===== src/rtl/ddr5_req_queue_pkg.sv =====
// Shared types and address-map constants for the DDR5 request intake stage.
package ddr5_req_queue_pkg;

  typedef enum logic [1:0] {
    OP_READ    = 2'd0,
    OP_WRITE   = 2'd1,
    OP_IFETCH  = 2'd2,
    OP_ILLEGAL = 2'd3
  } op_e;

  typedef enum logic [1:0] {
    ST_IDLE       = 2'd0,
    ST_WAIT_TIME  = 2'd1,
    ST_WAIT_SPACE = 2'd2
  } stage_e;

  typedef struct packed {
    op_e         op;
    logic [3:0]  core;
    logic [15:0] row;
    logic [9:0]  col;
    logic [2:0]  bg;
    logic [1:0]  bank;
    logic        chan;
  } req_t;

  localparam int ADDR_W   = 34;
  localparam int ROW_MSB  = 33;
  localparam int ROW_LSB  = 18;
  localparam int COLH_MSB = 17;
  localparam int COLH_LSB = 12;
  localparam int BANK_MSB = 11;
  localparam int BANK_LSB = 10;
  localparam int BG_MSB   = 9;
  localparam int BG_LSB   = 7;
  localparam int CHAN_BIT = 6;
  localparam int COLL_MSB = 5;
  localparam int COLL_LSB = 2;

endpackage


===== src/rtl/ddr5_req_queue_if.sv =====
// Request intake and head-of-queue bus of the DDR5 request queue.
interface ddr5_req_queue_if #(
  parameter int QUEUE_DEPTH = 16,
  parameter int TIME_W      = 64
);
  localparam int CNT_W = $clog2(QUEUE_DEPTH + 1);

  logic              in_valid;
  logic              in_ready;
  logic [TIME_W-1:0] in_cpu_cycle;
  logic [3:0]        in_core;
  logic [1:0]        in_op;
  logic [33:0]       in_addr;

  logic              head_valid;
  logic              head_ready;
  logic [1:0]        head_op;
  logic [3:0]        head_core;
  logic [15:0]       head_row;
  logic [9:0]        head_col;
  logic [2:0]        head_bg;
  logic [1:0]        head_bank;
  logic              head_chan;

  logic [TIME_W-1:0] now;
  logic [CNT_W-1:0]  count;
  logic              full;
  logic              empty;
  logic              err_illegal_op;

  modport slave (
    input  in_valid, in_cpu_cycle, in_core, in_op, in_addr, head_ready,
    output in_ready, head_valid, head_op, head_core, head_row, head_col,
    output head_bg, head_bank, head_chan, now, count, full, empty, err_illegal_op
  );

  modport master (
    output in_valid, in_cpu_cycle, in_core, in_op, in_addr, head_ready,
    input  in_ready, head_valid, head_op, head_core, head_row, head_col,
    input  head_bg, head_bank, head_chan, now, count, full, empty, err_illegal_op
  );
endinterface


===== src/rtl/ddr5_addr_decode.sv =====
// Combinational split of a 34-bit byte address into DDR5 coordinates.
module ddr5_addr_decode
  import ddr5_req_queue_pkg::*;
(
  input  logic [ADDR_W-1:0] addr,
  input  op_e               op,
  input  logic [3:0]        core,
  output req_t              req
);
  // Bits [1:0] select a byte within a word and map to no DDR coordinate.
  logic unused_addr_bits;
  assign unused_addr_bits = ^addr[1:0];

  // Field extraction from the fixed address map.
  always_comb begin
    req      = '0;
    req.op   = op;
    req.core = core;
    req.row  = addr[ROW_MSB:ROW_LSB];
    req.col  = {addr[COLH_MSB:COLH_LSB], addr[COLL_MSB:COLL_LSB]};
    req.bg   = addr[BG_MSB:BG_LSB];
    req.bank = addr[BANK_MSB:BANK_LSB];
    req.chan = addr[CHAN_BIT];
  end
endmodule


===== src/rtl/ddr5_req_queue.sv =====
// DDR5 scheduler intake: holds each trace request until its arrival cycle,
// decodes the address and queues it in order for the command-timing stage.
// Optional feature macro: DDR5_REQ_QUEUE_BYPASS_EN -- present the staged
// request straight on the head outputs when the queue is empty.
module ddr5_req_queue
  import ddr5_req_queue_pkg::*;
#(
  parameter int QUEUE_DEPTH = 16,
  parameter int TIME_W      = 64
) (
  input  logic            clock,
  input  logic            reset_n,
  ddr5_req_queue_if.slave bus
);
  localparam int PTR_W = $clog2(QUEUE_DEPTH);
  localparam int CNT_W = $clog2(QUEUE_DEPTH + 1);

  stage_e            state, state_nxt;
  logic [TIME_W-1:0] now_q;
  logic [TIME_W-1:0] stg_cycle;
  logic [ADDR_W-1:0] stg_addr;
  logic [3:0]        stg_core;
  op_e               stg_op;
  req_t              stg_req;
  op_e               in_op_e;

  req_t              mem [QUEUE_DEPTH];
  logic [PTR_W-1:0]  wr_ptr, rd_ptr;
  logic [CNT_W-1:0]  count_q;
  logic              err_q;

  logic fifo_valid, full_w, time_ok, byp_active, head_valid_w;
  logic pop, space, accept, release_w, byp_pop, push, fifo_pop;
  req_t head_req;

  assign in_op_e    = op_e'(bus.in_op);
  assign fifo_valid = (count_q != '0);
  assign full_w     = (count_q == CNT_W'(QUEUE_DEPTH));
  assign time_ok    = (now_q >= stg_cycle);

  ddr5_addr_decode u_decode (
    .addr (stg_addr),
    .op   (stg_op),
    .core (stg_core),
    .req  (stg_req)
  );

`ifdef DDR5_REQ_QUEUE_BYPASS_EN
  assign byp_active = !fifo_valid && (state != ST_IDLE) &&
                      ((state == ST_WAIT_SPACE) || time_ok);
`else
  assign byp_active = 1'b0;
`endif

  assign head_valid_w = fifo_valid || byp_active;
  assign pop          = head_valid_w && bus.head_ready;
  assign space        = !full_w || pop;

  // Staging FSM outputs: handshake, release and FIFO write/read strobes.
  always_comb begin
    bus.in_ready = (state == ST_IDLE);
    accept       = bus.in_valid && (state == ST_IDLE);
    release_w    = 1'b0;
    case (state)
      ST_WAIT_TIME:  release_w = time_ok && space;
      ST_WAIT_SPACE: release_w = space;
      default:       release_w = 1'b0;
    endcase
    byp_pop  = byp_active && bus.head_ready;
    push     = release_w && !byp_pop;
    fifo_pop = pop && fifo_valid;
  end

  // Staging FSM next-state: idle -> wait for arrival time -> wait for room.
  always_comb begin
    state_nxt = state;
    case (state)
      ST_IDLE:       if (accept && (in_op_e != OP_ILLEGAL)) state_nxt = ST_WAIT_TIME;
      ST_WAIT_TIME:  if (time_ok) state_nxt = space ? ST_IDLE : ST_WAIT_SPACE;
      ST_WAIT_SPACE: if (space) state_nxt = ST_IDLE;
      default:       state_nxt = ST_IDLE;
    endcase
  end

  // Staging FSM state register; reset discards any staged request.
  always_ff @(posedge clock or negedge reset_n) begin
    if (!reset_n) state <= ST_IDLE;
    else          state <= state_nxt;
  end

  // Staged request fields, captured on every accepted handshake.
  always_ff @(posedge clock) begin
    if (accept) begin
      stg_cycle <= bus.in_cpu_cycle;
      stg_addr  <= bus.in_addr;
      stg_core  <= bus.in_core;
      stg_op    <= in_op_e;
    end
  end

  // Free-running cycle counter and the illegal-op pulse.
  always_ff @(posedge clock or negedge reset_n) begin
    if (!reset_n) begin
      now_q <= '0;
      err_q <= 1'b0;
    end else begin
      now_q <= now_q + 1'b1;
      err_q <= accept && (in_op_e == OP_ILLEGAL);
    end
  end

  // FIFO storage, written with the decoded staged request on release.
  always_ff @(posedge clock) begin
    if (push) mem[wr_ptr] <= stg_req;
  end

  // FIFO pointers and occupancy; simultaneous push and pop keep count.
  always_ff @(posedge clock or negedge reset_n) begin
    if (!reset_n) begin
      wr_ptr  <= '0;
      rd_ptr  <= '0;
      count_q <= '0;
    end else begin
      if (push)     wr_ptr <= wr_ptr + 1'b1;
      if (fifo_pop) rd_ptr <= rd_ptr + 1'b1;
      case ({push, fifo_pop})
        2'b10:   count_q <= count_q + 1'b1;
        2'b01:   count_q <= count_q - 1'b1;
        default: count_q <= count_q;
      endcase
    end
  end

  // Head selection: FIFO head, else the staged request when bypassing.
  always_comb begin
    head_req = '0;
    if (fifo_valid)      head_req = mem[rd_ptr];
    else if (byp_active) head_req = stg_req;
  end

  assign bus.head_valid     = head_valid_w;
  assign bus.head_op        = head_req.op;
  assign bus.head_core      = head_req.core;
  assign bus.head_row       = head_req.row;
  assign bus.head_col       = head_req.col;
  assign bus.head_bg        = head_req.bg;
  assign bus.head_bank      = head_req.bank;
  assign bus.head_chan      = head_req.chan;
  assign bus.now            = now_q;
  assign bus.count          = count_q;
  assign bus.full           = full_w;
  assign bus.empty          = !fifo_valid;
  assign bus.err_illegal_op = err_q;
endmodule


===== src/flat_wrapper.sv =====
// flat-port wrapper written by rule: the top's interface ports become plain ports
module ddr5_req_queue_flat import ddr5_req_queue_pkg::*;
#(
  parameter int QUEUE_DEPTH = 16,
  parameter int TIME_W      = 64
)
  (clock, reset_n, bus_in_valid, bus_in_cpu_cycle, bus_in_core, bus_in_op, bus_in_addr, bus_head_ready, bus_in_ready, bus_head_valid, bus_head_op, bus_head_core, bus_head_row, bus_head_col, bus_head_bg, bus_head_bank, bus_head_chan, bus_now, bus_count, bus_full, bus_empty, bus_err_illegal_op);
  ddr5_req_queue_if #(.QUEUE_DEPTH(QUEUE_DEPTH), .TIME_W(TIME_W)) bus_i ();
  input  logic clock;
  input  logic reset_n;
  input wire logic [$bits(bus_i.in_valid)-1:0] bus_in_valid;
  input wire logic [$bits(bus_i.in_cpu_cycle)-1:0] bus_in_cpu_cycle;
  input wire logic [$bits(bus_i.in_core)-1:0] bus_in_core;
  input wire logic [$bits(bus_i.in_op)-1:0] bus_in_op;
  input wire logic [$bits(bus_i.in_addr)-1:0] bus_in_addr;
  input wire logic [$bits(bus_i.head_ready)-1:0] bus_head_ready;
  output wire logic [$bits(bus_i.in_ready)-1:0] bus_in_ready;
  output wire logic [$bits(bus_i.head_valid)-1:0] bus_head_valid;
  output wire logic [$bits(bus_i.head_op)-1:0] bus_head_op;
  output wire logic [$bits(bus_i.head_core)-1:0] bus_head_core;
  output wire logic [$bits(bus_i.head_row)-1:0] bus_head_row;
  output wire logic [$bits(bus_i.head_col)-1:0] bus_head_col;
  output wire logic [$bits(bus_i.head_bg)-1:0] bus_head_bg;
  output wire logic [$bits(bus_i.head_bank)-1:0] bus_head_bank;
  output wire logic [$bits(bus_i.head_chan)-1:0] bus_head_chan;
  output wire logic [$bits(bus_i.now)-1:0] bus_now;
  output wire logic [$bits(bus_i.count)-1:0] bus_count;
  output wire logic [$bits(bus_i.full)-1:0] bus_full;
  output wire logic [$bits(bus_i.empty)-1:0] bus_empty;
  output wire logic [$bits(bus_i.err_illegal_op)-1:0] bus_err_illegal_op;
  assign bus_i.in_valid = bus_in_valid;
  assign bus_i.in_cpu_cycle = bus_in_cpu_cycle;
  assign bus_i.in_core = bus_in_core;
  assign bus_i.in_op = bus_in_op;
  assign bus_i.in_addr = bus_in_addr;
  assign bus_i.head_ready = bus_head_ready;
  assign bus_in_ready = bus_i.in_ready;
  assign bus_head_valid = bus_i.head_valid;
  assign bus_head_op = bus_i.head_op;
  assign bus_head_core = bus_i.head_core;
  assign bus_head_row = bus_i.head_row;
  assign bus_head_col = bus_i.head_col;
  assign bus_head_bg = bus_i.head_bg;
  assign bus_head_bank = bus_i.head_bank;
  assign bus_head_chan = bus_i.head_chan;
  assign bus_now = bus_i.now;
  assign bus_count = bus_i.count;
  assign bus_full = bus_i.full;
  assign bus_empty = bus_i.empty;
  assign bus_err_illegal_op = bus_i.err_illegal_op;
  ddr5_req_queue #(.QUEUE_DEPTH(QUEUE_DEPTH), .TIME_W(TIME_W)) u_core (.clock(clock), .reset_n(reset_n), .bus(bus_i));
endmodule

===== config.mk =====
export PLATFORM = asap7
export DESIGN_NAME = ddr5_req_queue_flat
export DESIGN_NICKNAME = d
export VERILOG_FILES = /design/src/rtl/ddr5_req_queue_pkg.sv /design/src/rtl/ddr5_req_queue_if.sv /design/src/rtl/ddr5_addr_decode.sv /design/src/rtl/ddr5_req_queue.sv /design/src/flat_wrapper.sv
export SDC_FILE = /design/constraint.sdc
export NUM_CORES = 1
export LEC_CHECK = 0
export BUFFER_PORTS_ARGS = -buffer_cell BUFx2_ASAP7_75t_R
export CAP_MARGIN = 5
export CORE_MARGIN = 2
export CORE_UTILIZATION = 38
export CORNER = BC
export CTS_BUF_LIST = BUFx8_ASAP7_75t_R
export CTS_CLUSTER_SIZE = 24
export DETAILED_ROUTE_END_ITERATION = 10
export HOLD_SLACK_MARGIN = 8.0
export PLACE_DENSITY_LB_ADDON = 0.15
export RECOVER_POWER = 25
export SETUP_SLACK_MARGIN = 20.0
export SYNTH_ARGS = -nofsm -noshare
export SYNTH_HDL_FRONTEND = slang
export SYNTH_SLANG_ARGS = --single-unit

===== constraint.sdc =====
# times in ps, capacitances in fF
create_clock -name clock -period 470 [get_ports clock]
set_clock_uncertainty 10 [all_clocks]
set_input_delay 47 -clock clock [delete_from_list [all_inputs] [get_ports clock]]
set_output_delay 47 -clock clock [all_outputs]
set_load 0.5 [all_outputs]

Word-level counts from Yosys, hierarchy flattened
Memories as Yosys holds them, arrays and structs flattened.
Cells that the tools add are included.

word-level totals
  bits in read-only memories = 0
  bits in latches = 0
  input bits = 108
  bits in registers = 184
  bits in writable memories = 608
  memories = 1

memory list
  memory      words  bits a word  read ports  clocked after memory_dff  wr ports  RTL line              RTL
  u_core.mem  16     38           1           0                         1         ddr5_req_queue.sv:27  req_t mem [QUEUE_DEPTH];

operators by class
  order comparisons = 1
  shift-type cells = 0
  bitwise gates (word level) = 0
  multiplexer cells = 10
  eq/ne operators = 10
  divide/modulo/power cells = 0
  add/subtract/negate cells = 5
  $mul = 0
  reduce and logical (&&, ||, !) cells = 13

operators with widths
  kind                                                                 number
  64-bit by 1-bit adder with 64-bit output (second input constant)     1
  64-bit >= comparator                                                 1
  38-bit 2-to-1 mux                                                    1
  5-bit one-hot mux with 2 select lines                                1
  4-bit by 1-bit adder with 4-bit output (second input constant)       2
  2-bit 2-to-1 mux                                                     4
  2-bit == test (second input constant)                                3
  1-bit logical AND                                                    6
  2-bit by 1-bit != test with 1-bit output (second input constant)     3
  2-bit one-hot mux with 3 select lines                                1
  5-bit by 1-bit adder with 5-bit output (second input constant)       1
  5-bit == test (second input constant)                                1
  5-bit nonzero test                                                   1
  5-bit by 1-bit subtractor with 5-bit output (second input constant)  1
  2-bit by 1-bit == test with 1-bit output (second input constant)     2
  3-bit AND reduction                                                  1
  1-bit logical NOT                                                    2
  2-bit logical NOT                                                    1
  1-bit 2-to-1 mux                                                     2
  2-bit != test (second input constant)                                1
  1-bit one-hot mux with 2 select lines                                1
  2-bit nonzero test                                                   1
  1-bit logical OR                                                     1

Logic depth before layout (Yosys ltp)
Gate-level depths: netlist (run 1).

  depth after elaboration = 7
  depth in mapped cells = 14
  mapped depth without buffers = 12

Modules after synthesis
From an unflattened synthesis (run 1), not the netlist that was laid out.

unflattened totals
  cells, all modules = 4,212
  area total of the unflattened synthesis = 541.632 um^2

by module, submodules not included
  module            instances  area an instance (um^2)  seq. area each (um^2)  cells an instance
  ddr5_req_queue    1          538.862                  237.946                4,174
  ddr5_addr_decode  1          2.770                    0.000                  38

Worst setup path after synthesis (run 1)
Ideal clock, no wire load.

  path type = register to register
  from = reg u_core.now_q[0] (netlist: u_core.bus.now[0])
  to = reg u_core.now_q[62] (netlist: u_core.bus.now[62])
  data arrival time = 378.2 ps
  slack = 67.2 ps
  data required time = 445.3 ps
  period minus slack after synthesis = 402.8 ps
  library setup time = 14.7 ps
  stages on the path, launching flop included = 12
  cell sequence = DFFASRHQNx1 OR5x1 OR4x1 BUFx3 OR4x2 OR3x1 BUFx3 OR5x1 OR4x1 OR4x2 NOR2x1 XNOR2x2

on the way
  cells in the longest elaborated chain, start to end = 1

ends and longest elaborated chain
  element                                   RTL line               RTL
  start, declared                           ddr5_req_queue.sv:19   logic [TIME_W-1:0] now_q;
  start signal, assigned                    ddr5_req_queue.sv:107  now_q <= now_q + 1'b1;
  64-bit by 1-bit adder with 64-bit output  ddr5_req_queue.sv:107

No other way between the ends.
A chain may end at the register's enable or synchronous reset.

Worst setup path after layout (run 1)
  from = reg u_core.now_q[61] (netlist: u_core.bus.now[61])
  to = mem u_core.mem[1][13] (netlist bit)

on the way
  cells in the longest elaborated chain, start to end = 5

ends and longest elaborated chain
  element                                 RTL line               RTL
  64-bit >= comparator                    ddr5_req_queue.sv:39   assign time_ok = (now_q >= stg_cycle);
  1-bit logical AND                       ddr5_req_queue.sv:65   ST_WAIT_TIME: release_w = time_ok && space;
  1-bit one-hot mux with 2 select lines   ddr5_req_queue.sv:64   case (state)
  1-bit 2-to-1 mux                        ddr5_req_queue.sv:114  if (push) mem[wr_ptr] <= stg_req;
  1-bit 2-to-1 mux (implied by the code)  ddr5_req_queue.sv:114
  end, declared                           ddr5_req_queue.sv:27

No other way between the ends.

==> results of run 1 <==
-- Yosys cell counts, types with 12 or more instances --
cell	number	area, µm²
DFFHQNx1	710	207
AOI21x1	615	71.7
AND2x2	559	48.9
BUFx2	393	28.6
AND3x1	345	30.2
AO21x1	329	28.8
INVx1	225	9.84
OA21x2	156	15.9
OA211x2	147	17.1
NOR2x1	120	10.5
NAND2x1	117	10.2
OR3x1	104	9.10
DFFASRHQNx1	80	30.3
XNOR2x2	72	11.5
OAI21x1	54	6.30
OR2x2	53	4.64
AO22x1	21	2.76
OR4x1	19	1.94
AND4x1	12	1.22
OA31x2	12	2.62
-- routing by layer --
metal	vias to the layer above	track usage (%)	part of all wire, %
M7	-	0	0
M6	0	0	0
M5	0	1.55	1.8
M4	249	2.60	8.6
M3	1750	18.8	47
M2	22500	23.4	43
M1	15200	-	-
-- stage by stage --
step / setup WS [ps] / util, % / instances / total power [mW] / hold WS (ps)
finish: 37.2 / 43.0 / 5147 / 8.24 / 19.2
detailed placement: 54.4 / 39.3 / 4556 / 5.96 / 25.7
CTS: 48.9 / 43.0 / 5147 / 8.28 / 8.03
floorplan: 67.2 / - / 4289 / 5.48 / 20.1
global route: 26.1 / 43.0 / 5147 / 8.53 / 12.3
global placement: 55.3 / 39.3 / 4556 / 5.96 / 25.3
-- flip-flops by register name, indices dropped and copies added (netlist names) --
register and cells:
u_core.stg_core 4, u_core.state 2, u_core.stg_cycle 64, u_core.bus.count 5, u_core.mem 608, u_core.stg_addr 32
u_core.rd_ptr 4, u_core.wr_ptr 4, u_core.stg_op 2, u_core.bus.now 64, u_core.bus.err_illegal_op 1
-- repair_timing --
action                                  4_1_cts  5_1_grt
setup buffers                                 2        0
endpoints found under the setup margin        6        0
gates resized for setup                       0        0
hold buffers                                418        0
endpoints found under the hold margin       164        0
-- final cells by class --
cell class	instances	area share, %
Tap cell	353	1.64
Clock inverter	51	0.465
Multi-Input combinational cell	2795	45.3
Tie cell	80	0.558
Sequential cell	790	37.9
Clock buffer	120	3.35
Timing Repair Buffer	733	9.23
Inverter	225	1.58
-- critical path, delay by kind of cell, from the launching register on --
| family | cells | cell delay (ps) |
|---|---|---|
| simple gates | 5 | 124 |
| compound gates | 3 | 106 |
| buf+inv | 2 | 55 |
| flops | 1 | 52 |
| xor+xnor | 1 | 26 |
-- final timing paths --
path,endpoint,slack (ps)
max,u_core.mem[1][13]$_DFFE_PP_,37
min,u_core.state[1]$_DFFE_PN0P_,19
max reg2reg,u_core.mem[1][13]$_DFFE_PP_,37
min reg2reg,u_core.mem[2][23]$_DFFE_PP_,26
max in group asynchronous,u_core.bus.now[21]$_DFF_PN0_,326
min in group asynchronous,u_core.bus.now[59]$_DFF_PN0_,21
-- power by group through the flow --
stage          sequential, mW  clock (mW)  combinational [mW]
2_1_floorplan            2.98           0                2.50
3_3_place_gp             3.32           0                2.64
3_5_place_dp             3.32           0                2.64
4_1_cts                  3.23        2.18                2.87
5_1_grt                  3.26        2.26                3.01
6_report                 3.23        2.15                2.86
-- logic make-up (layout without fill, tap and decap cells) --
family | count (synthesis) | after routing | share of synthesized area [%]
adder cells (fa/ha/maj) | 4 | 4 | 0.107
XOR/XNOR | 80 | 80 | 2.30
other | 1 | 80 | 0.00782
AO/OA/AOI/OAI | 1372 | 1372 | 27.1
AND/OR/NAND/NOR | 1339 | 1339 | 21.1
flip-flops | 790 | 790 | 42.4
buffers and inverters | 624 | 1129 | 7.00
==> summary.txt, run 1 <==
Power
  – Clock share of power: 26.1%
  – Logic pwr share: 34.7%
  – Worst VDD drop: 0.00654 V
  – Power density cells: 13200 mW/mm²
  – Flop pwr share: 39.2%
  – Int Power: 5.44 mW
  – P_leak: 439 nW
  – Switching Share: 34.1%
  – Psw: 2.81 mW

Timing
  – Min cycle time layout: 433 ps
  – Fmax: 2310 MHz
  – Final setup vio count: 0
  – Share of the clock period used by the worst path: 92.1%
  – RSZ-0062 raised after global routing: false
  – Final hold vios: 0
  – Max Slew Vio Count: 0
  – Setup TNS: 0 ps
  – Worst-margin pin slew: 209 ps
  – Slew HR: 34.8%

Finish
  – Finished Cell Area: 627 µm²
  – Antenna cells: 0
  – Reg area: 237 µm²
  – Most frequent cells in the layout: DFFHQNx1, BUFx2, AOI21x1
  – Fin nets: 4831
  – Share of cells above drive strength 1: 40.0%
  – Syn-to-layout area delta: 12.0%
  – Area of the multi-input gates: 284 µm²
  – Most common cell after layout, fill and taps aside: DFFHQNx1
  – Filler cells: 7235

Clocking
  – Worst-Skew Late Latency: 77 ps
  – CTS clk-pin slew, worst paths: 12 ps
  – CTS tree: done
  – Clock Path Buffers: 3
  – CTS Root Cell: BUFx8
  – CTS Sinks: 790
  – Number of buffers created by CTS: 97
  – # H-tree levels: 3

Routing
  – M4 Wirelength: 1250 µm
  – Routed Antenna Nets: 0
  – Vias post-DR: 39.7k
  – M3 wire length: 6840 µm
  – Via density: 7.70
  – First DRT Iteration DRCs: 723
  – Total wire length: 14600 µm
  – Wl on M2: 6220 µm
  – Drc violations: 0
  – WL/cell: 2.83 µm
  – Drt pass-1 iters: 4

Yosys
  – Synth Cell Area: 559 µm²
  – Synthesized flop and latch total: 790
  – Post-synthesis cell count: 4210
  – Mean Syn Cell Area: 0.133 µm²
  – Sequential share of the synthesized area: 42.4%
  – Yosys cell types: 45
  – Yosys warns: 1
  – Main synth FF type: DFFHQNx1
  – Async SR Flop Fraction: 10.1%

Die
  – Initial Util: 38.4%
  – Die Width: 42.4 µm
  – Core ar.: 0.00146 mm²
  – Row count: 141
  – Die H: 42.4 µm
  – Die ar.: 0.00180 mm²
  – # IOs: 220

Place
  – Final estimated routing congestion in global placement: 0.543
  – I/O Buffers: 217
  – Placed inst area: 572 µm²
  – Dpl hpwl: 8470 µm

Outcome
  – Status: complete, no violations

Worst setup path
  – Max FO, Critical Path: 38
  – Setup crit start: u_core.bus.now[61]$_DFF_PN0_
  – Most frequent CP cell: AND4x1
  – CP cell instances: XNOR2x2 -> AND4x1 -> AND5x1 -> AND4x1 -> AND2x2 -> OA211x2 -> OA31x2 -> BUFx3 -> NAND2x2 -> BUFx6f -> AOI21x1
  – Launching point of the worst reg2reg path: u_core.bus.now[61]$_DFF_PN0_
  – Crit path arrival time: 485 ps
  – Critical Path Max Stage Delay: 52 ps
  – Required @ worst endpoint: 522 ps
  – Critical path's slowest cell: DFFASRHQNx1
  – Endpoint class of the critical path: flop
  – FF-to-FF path depth: 11
  – Setup CP Type: reg2reg
  – CP Launch Type: flop

Flow run
  – Max cap viols: 0

Min path
  – Hold Startpoint: bus_head_ready
  – Hold WC Path Type: in2reg
  – Hold Crit Depth: 7

Global routing
  – Vias in the first global route: 35.9k
  – First-pass GRT wire length: 21500 µm
  – Total global routing overflow: 0
  – Total Routing Usage GR: 9.50%
  – Largest net degree at the start of global routing: 115
Note: power is estimated with default switching activity, not from simulation.
==> inputs of run 2 (changes only) <==
Settings changed: CORE_UTILIZATION 38 to 60.
Clock period 470 ps to 490 ps, I/O delays scaled along.
==> summary.txt, run 2 (synthesis results as in run 1) <==
Clocking
  – Clock Path Buffers: 3
  – # H-tree levels: 3
  – Postcts setup bufs: 0
  – CTS tree: done
  – Number of buffers created by CTS: 90
  – Worst-Skew Late Latency: 73 ps
  – Cts hold-fix bufs: 358
  – CTS clk-pin slew, worst paths: 13 ps
  – CTS Root Cell: BUFx8
  – Post-CTS resize count: 0
  – CTS Sinks: 790

Global routing
  – Vias in the first global route: 35.9k
  – GRT Max-Usage Layer: M2
  – Largest net degree at the start of global routing: 130
  – GR Util M2: 30.0%
  – GR M4 Demand/Resource: 3.78%
  – Total Routing Usage GR: 12.7%
  – Total global routing overflow: 0
  – Grt M3 use: 26.1%
  – First-pass GRT wire length: 19700 µm

Place
  – Pre-CTS setup slack: 55.9 ps
  – I/O Buffers: 217
  – Placed inst area: 567 µm²
  – Final estimated routing congestion in global placement: 0.551
  – Dpl hpwl: 7410 µm

Finish
  – Syn-to-layout area delta: 9.96%
  – Most common cell after layout, fill and taps aside: DFFHQNx1
  – Share of cells above drive strength 1: 38.8%
  – Most frequent cells in the layout: DFFHQNx1, AOI21x1, BUFx2
  – Finished Cell Area: 615 µm²
  – Antenna cells: 0
  – Filler cells: 4775
  – Final Util: 66.8%
  – Fin nets: 4742
  – Top reg by flops: u_core.mem
  – Number of flip-flops in the largest register: 608

Timing
  – Max Slew Vio Count: 86
  – Setup ws final: -102 ps
  – Fmax: 1690 MHz
  – Slew HR: -72.1%
  – Min cycle time layout: 592 ps
  – Hold_ws: 14.3 ps
  – Share of the clock period used by the worst path: 121%
  – RSZ-0062 raised after global routing: false
  – Final setup vio count: 11
  – Final hold vios: 0
  – Worst-margin pin slew: 551 ps

Die
  – Initial Util: 60.7%
  – Die Width: 34.5 µm
  – # IOs: 220
  – Die ar.: 0.00119 mm²
  – Core ar.: 921 µm²
  – Die H: 34.5 µm
  – Row count: 112

Routing
  – Vias post-DR: 39.6k
  – First DRT Iteration DRCs: 819
  – Routed Antenna Nets: 0
  – WL/cell: 2.58 µm
  – Drc violations: 0
  – Total wire length: 12800 µm
  – Drt pass-1 iters: 4
  – Via density: 7.96

Power
  – Pwr Total: 7.70 mW
  – Power density cells: 12500 mW/mm²
  – P_leak: 431 nW
  – Worst VDD drop: 0.00831 V

Min path
  – Hold WC Path Type: in2reg

Outcome
  – Status: complete, but fails checks
  – Violated checks: max-slew violations, negative setup slack

Worst setup path
  – Setup CP Type: reg2out
  – CP Launch Type: flop
  – Reg2reg setup slack: 47 ps
  – Required @ worst endpoint: 431 ps
  – Crit path arrival time: 533 ps
  – Endpoint class of the critical path: output pin
  – Max FO, Critical Path: 129

Flow run
  – Max cap viols: 0
[run 2: path summary, 6_finish.rpt]
path,end,start,cells after the start
max,bus_head_row[6],u_core.rd_ptr[0]$_DFFE_PN0P_,9
min,u_core.state[0]$_DFFE_PN0P_,bus_in_op[1],5
max reg2reg,u_core.bus.now[62]$_DFF_PN0_,u_core.bus.now[0]$_DFF_PN0_,9
min reg2reg,u_core.mem[10][13]$_DFFE_PP_,u_core.mem[10][13]$_DFFE_PP_,1
max in group asynchronous,u_core.bus.now[61]$_DFF_PN0_,reset_n,5
min in group asynchronous,u_core.bus.now[5]$_DFF_PN0_,reset_n,4
[run 2: cell type report]
cell class / count / area, µm² / share of cell area [%]
clock buffers: 114 / 19.9 / 3.24
clock inverters: 44 / 2.17 / 0.353
inverters: 225 / 9.90 / 1.61
multi-input cells: 2795 / 284 / 46.1
flip-flops and latches: 790 / 237 / 38.6
well taps: 281 / 8.19 / 1.33
tie cells: 80 / 3.50 / 0.569
repair buffers: 651 / 50.4 / 8.19
[run 2: per-layer routing]
layer  share of wire (%)  wire [µm]
M6                 0.023          3
M5                   1.9        249
M2                    37       4770
M7                     0          0
M3                    49       6270
M4                    12       1540
[run 2: worst max-delay path, cell delays in order, from the launching register on]
cell	delay (ps)
DFFASRHQNx1	65
BUFx6f	35
AND2x2	72
AO21x1	17
OR2x2	16
OA211x2	25
OR3x1	22
INVx1	7
OA21x2	15
BUFx2	14
[run 2: power by group]
| group | switching (mW) | total [mW] | internal (mW) |
|---|---|---|---|
| Combinational | 1.24 | 2.65 | 1.40 |
| Clock | 0.885 | 1.95 | 1.07 |
| Sequential | 0.458 | 3.11 | 2.65 |
| Total | 2.59 | 7.70 | 5.12 |
[run 2: stage by stage]
step	setup TNS, ps	std cells
3_5_place_dp	0	4463
5_1_grt	0	4980
6_report	-807	4980
3_3_place_gp	0	4463
2_1_floorplan	0	4289
4_1_cts	0	4979
==> inputs of run 3 (changes only) <==
Settings changed: ABC_AREA set to 1, RECOVER_POWER 25 to unset.
==> summary.txt, run 3 <==
Outcome
  – Status: complete, no violations

Place
  – I/O Buffers: 217
  – Dpl hpwl: 6780 µm
  – Final estimated routing congestion in global placement: 0.551
  – Placed inst area: 556 µm²

Global routing
  – Total Routing Usage GR: 11.6%
  – Vias in the first global route: 33.5k
  – Total global routing overflow: 0
  – First-pass GRT wire length: 17900 µm
  – Largest net degree at the start of global routing: 106

Timing
  – Final setup vio count: 0
  – Worst-margin pin slew: 216 ps
  – Final hold vios: 0
  – Setup TNS: 0 ps
  – RSZ-0062 raised after global routing: false
  – Share of the clock period used by the worst path: 92.9%
  – Max Slew Vio Count: 0
  – Min cycle time layout: 455 ps
  – Slew HR: 32.5%
  – Fmax: 2200 MHz

Worst setup path
  – R2r endpoint: u_core.mem[6][10]$_DFFE_PP_
  – Critical Path Max Stage Delay: 57 ps
  – Endpoint class of the critical path: output pin
  – Launching point of the worst reg2reg path: u_core.bus.now[43]$_DFF_PN0_
  – Reg2reg setup slack: 81 ps
  – FF-to-FF path depth: 15
  – CP cell instances: INVx3 -> NOR2x1 -> INVx3 -> BUFx6f -> OA21x2 -> OA21x2 -> AO21x1 -> AO21x1 -> AOI21x1 -> BUFx2
  – Setup CP Type: reg2out
  – Max FO, Critical Path: 47
  – CP Launch Type: flop
  – Crit path arrival time: 396 ps
  – Required @ worst endpoint: 431 ps
  – Setup crit start: u_core.rd_ptr[0]$_DFFE_PN0P_
  – Critical path's slowest cell: DFFASRHQNx1

Die
  – Initial Util: 60.7%
  – Die H: 34.3 µm
  – Row count: 111
  – Core ar.: 905 µm²
  – Die Width: 34.3 µm
  – Die ar.: 0.00117 mm²
  – # IOs: 220

Routing
  – Top Layer Used: M5
  – Drt pass-1 iters: 4
  – Drc violations: 0
  – Via density: 7.67
  – First DRT Iteration DRCs: 724
  – WL/cell: 2.39 µm
  – Wl on M2: 4430 µm
  – Vias post-DR: 37.4k
  – M4 Wirelength: 1340 µm
  – M3 wire length: 5670 µm
  – Total wire length: 11700 µm
  – Routed Antenna Nets: 0

Clocking
  – Clock Path Buffers: 3
  – CTS Root Cell: BUFx8
  – Number of buffers created by CTS: 90
  – Worst-Skew Late Latency: 74 ps
  – CTS tree: done
  – CTS clk-pin slew, worst paths: 12 ps
  – CTS Sinks: 790
  – Postcts setup bufs: 0
  – # H-tree levels: 3
  – Post-CTS resize count: 0
  – Cts hold-fix bufs: 379

Finish
  – Most common cell after layout, fill and taps aside: OA21x2
  – Fin nets: 4639
  – Share of cells above drive strength 1: 38.2%
  – Syn-to-layout area delta: 10.3%
  – Number of flip-flops in the largest register: 608
  – Area of the multi-input gates: 275 µm²
  – Top reg by flops: u_core.mem
  – Most frequent cells in the layout: OA21x2, NAND2x1, DFFHQNx1
  – Antenna cells: 0
  – Finished Cell Area: 606 µm²
  – Filler cells: 4616
  – Reg area: 237 µm²

Flow run
  – Max cap viols: 0

Yosys
  – Post-synthesis cell count: 4006
  – Async SR Flop Fraction: 10.1%
  – Synth Cell Area: 549 µm²
  – Sequential share of the synthesized area: 43.2%
  – Synth top area share: 37.7%
  – Yosys top cell by area: DFFHQNx1
  – Top post-synthesis cells by count: OA21x2, NAND2x1, DFFHQNx1
  – Mean Syn Cell Area: 0.137 µm²
  – Yosys warns: 1
  – Top-count cell post-synth: OA21x2
  – Synthesized flop and latch total: 790
  – Top post-synthesis cells by area: DFFHQNx1, OA21x2, NAND2x1, AO21x1, DFFASRHQNx1
  – Main synth FF type: DFFHQNx1
  – Yosys cell types: 38

Min path
  – Worst hold endpoint: u_core.stg_cycle[14]$_DFFE_PP_
  – Hold Startpoint: bus_in_cpu_cycle[14]
  – Hold WC Path Type: in2reg
  – Hold Crit Depth: 5

Power
  – Worst VDD drop: 0.00711 V
  – P_leak: 396 nW
  – Power density cells: 14300 mW/mm²
[run 3: layout make-up]
type / instances / area share [%]
Tap cell: 278 / 1.34
Tie cell: 80 / 0.578
Sequential cell: 790 / 39.2
Clock inverter: 45 / 0.404
Clock buffer: 114 / 3.29
Timing Repair Buffer: 662 / 8.45
Inverter: 175 / 1.36
Multi-Input combinational cell: 2731 / 45.4
[run 3: cells by family after synthesis]
family / count (synthesis) / synth area share [%]
AOI/OAI and AO/OA: 1529 / 28.6
xor gates and xnor gates: 121 / 3.55
adders and majority gates: 1 / 0.0372
buffers and inverters: 484 / 6.71
DFF: 790 / 43.2
other: 1 / 0.00797
and+or+nand+nor: 1080 / 17.8
[run 3: worst max path at each step]
stage,cells past startpoint,endpoint
3_5_place_dp,15,u_core.mem[9][15]$_DFFE_PP_
5_1_grt,10,bus_head_col[8]
4_1_cts,10,bus_head_col[8]
2_1_floorplan,20,u_core.bus.count[4]$_DFFE_PN0P_
6_report,10,bus_head_col[8]
3_3_place_gp,15,u_core.mem[6][10]$_DFFE_PP_
[run 3: layer usage]
layer | vias to the layer above | track usage, %
M7 | - | 0
M6 | 0 | 0
M5 | 0 | 1.89
M4 | 218 | 3.28
M3 | 2091 | 23.8
M2 | 20700 | 27.3
M1 | 14300 | -
[run 3: metrics by stage]
stage | hold WS, ps | setup slack (ps) | power [mW] | cells | utilization, %
2_1_floorplan | 22.1 | 132 | 6.02 | 4085 | -
4_1_cts | 8.03 | 34.7 | 8.65 | 4875 | 67.0
6_report | 15.2 | 34.7 | 8.66 | 4875 | 67.0
3_3_place_gp | 24.2 | 91.7 | 6.53 | 4337 | 61.4
3_5_place_dp | 24.5 | 89.1 | 6.55 | 4337 | 61.4
5_1_grt | 10.2 | 23.3 | 8.92 | 4875 | 67.0
[run 3: critical path, delay by kind of cell, from the launching register on]
kind / cells / cell delay (ps)
AOI/OAI and AO/OA: 5 / 77
and+or+nand+nor: 1 / 25
buffers and inverters: 4 / 144
DFF: 1 / 57
[run 3: power breakdown]
group          leakage, nW  switching, mW  internal (mW)
clock                 18.6          0.894           1.07
sequential            99.5          0.229           2.65
combinational          278           1.87           1.95
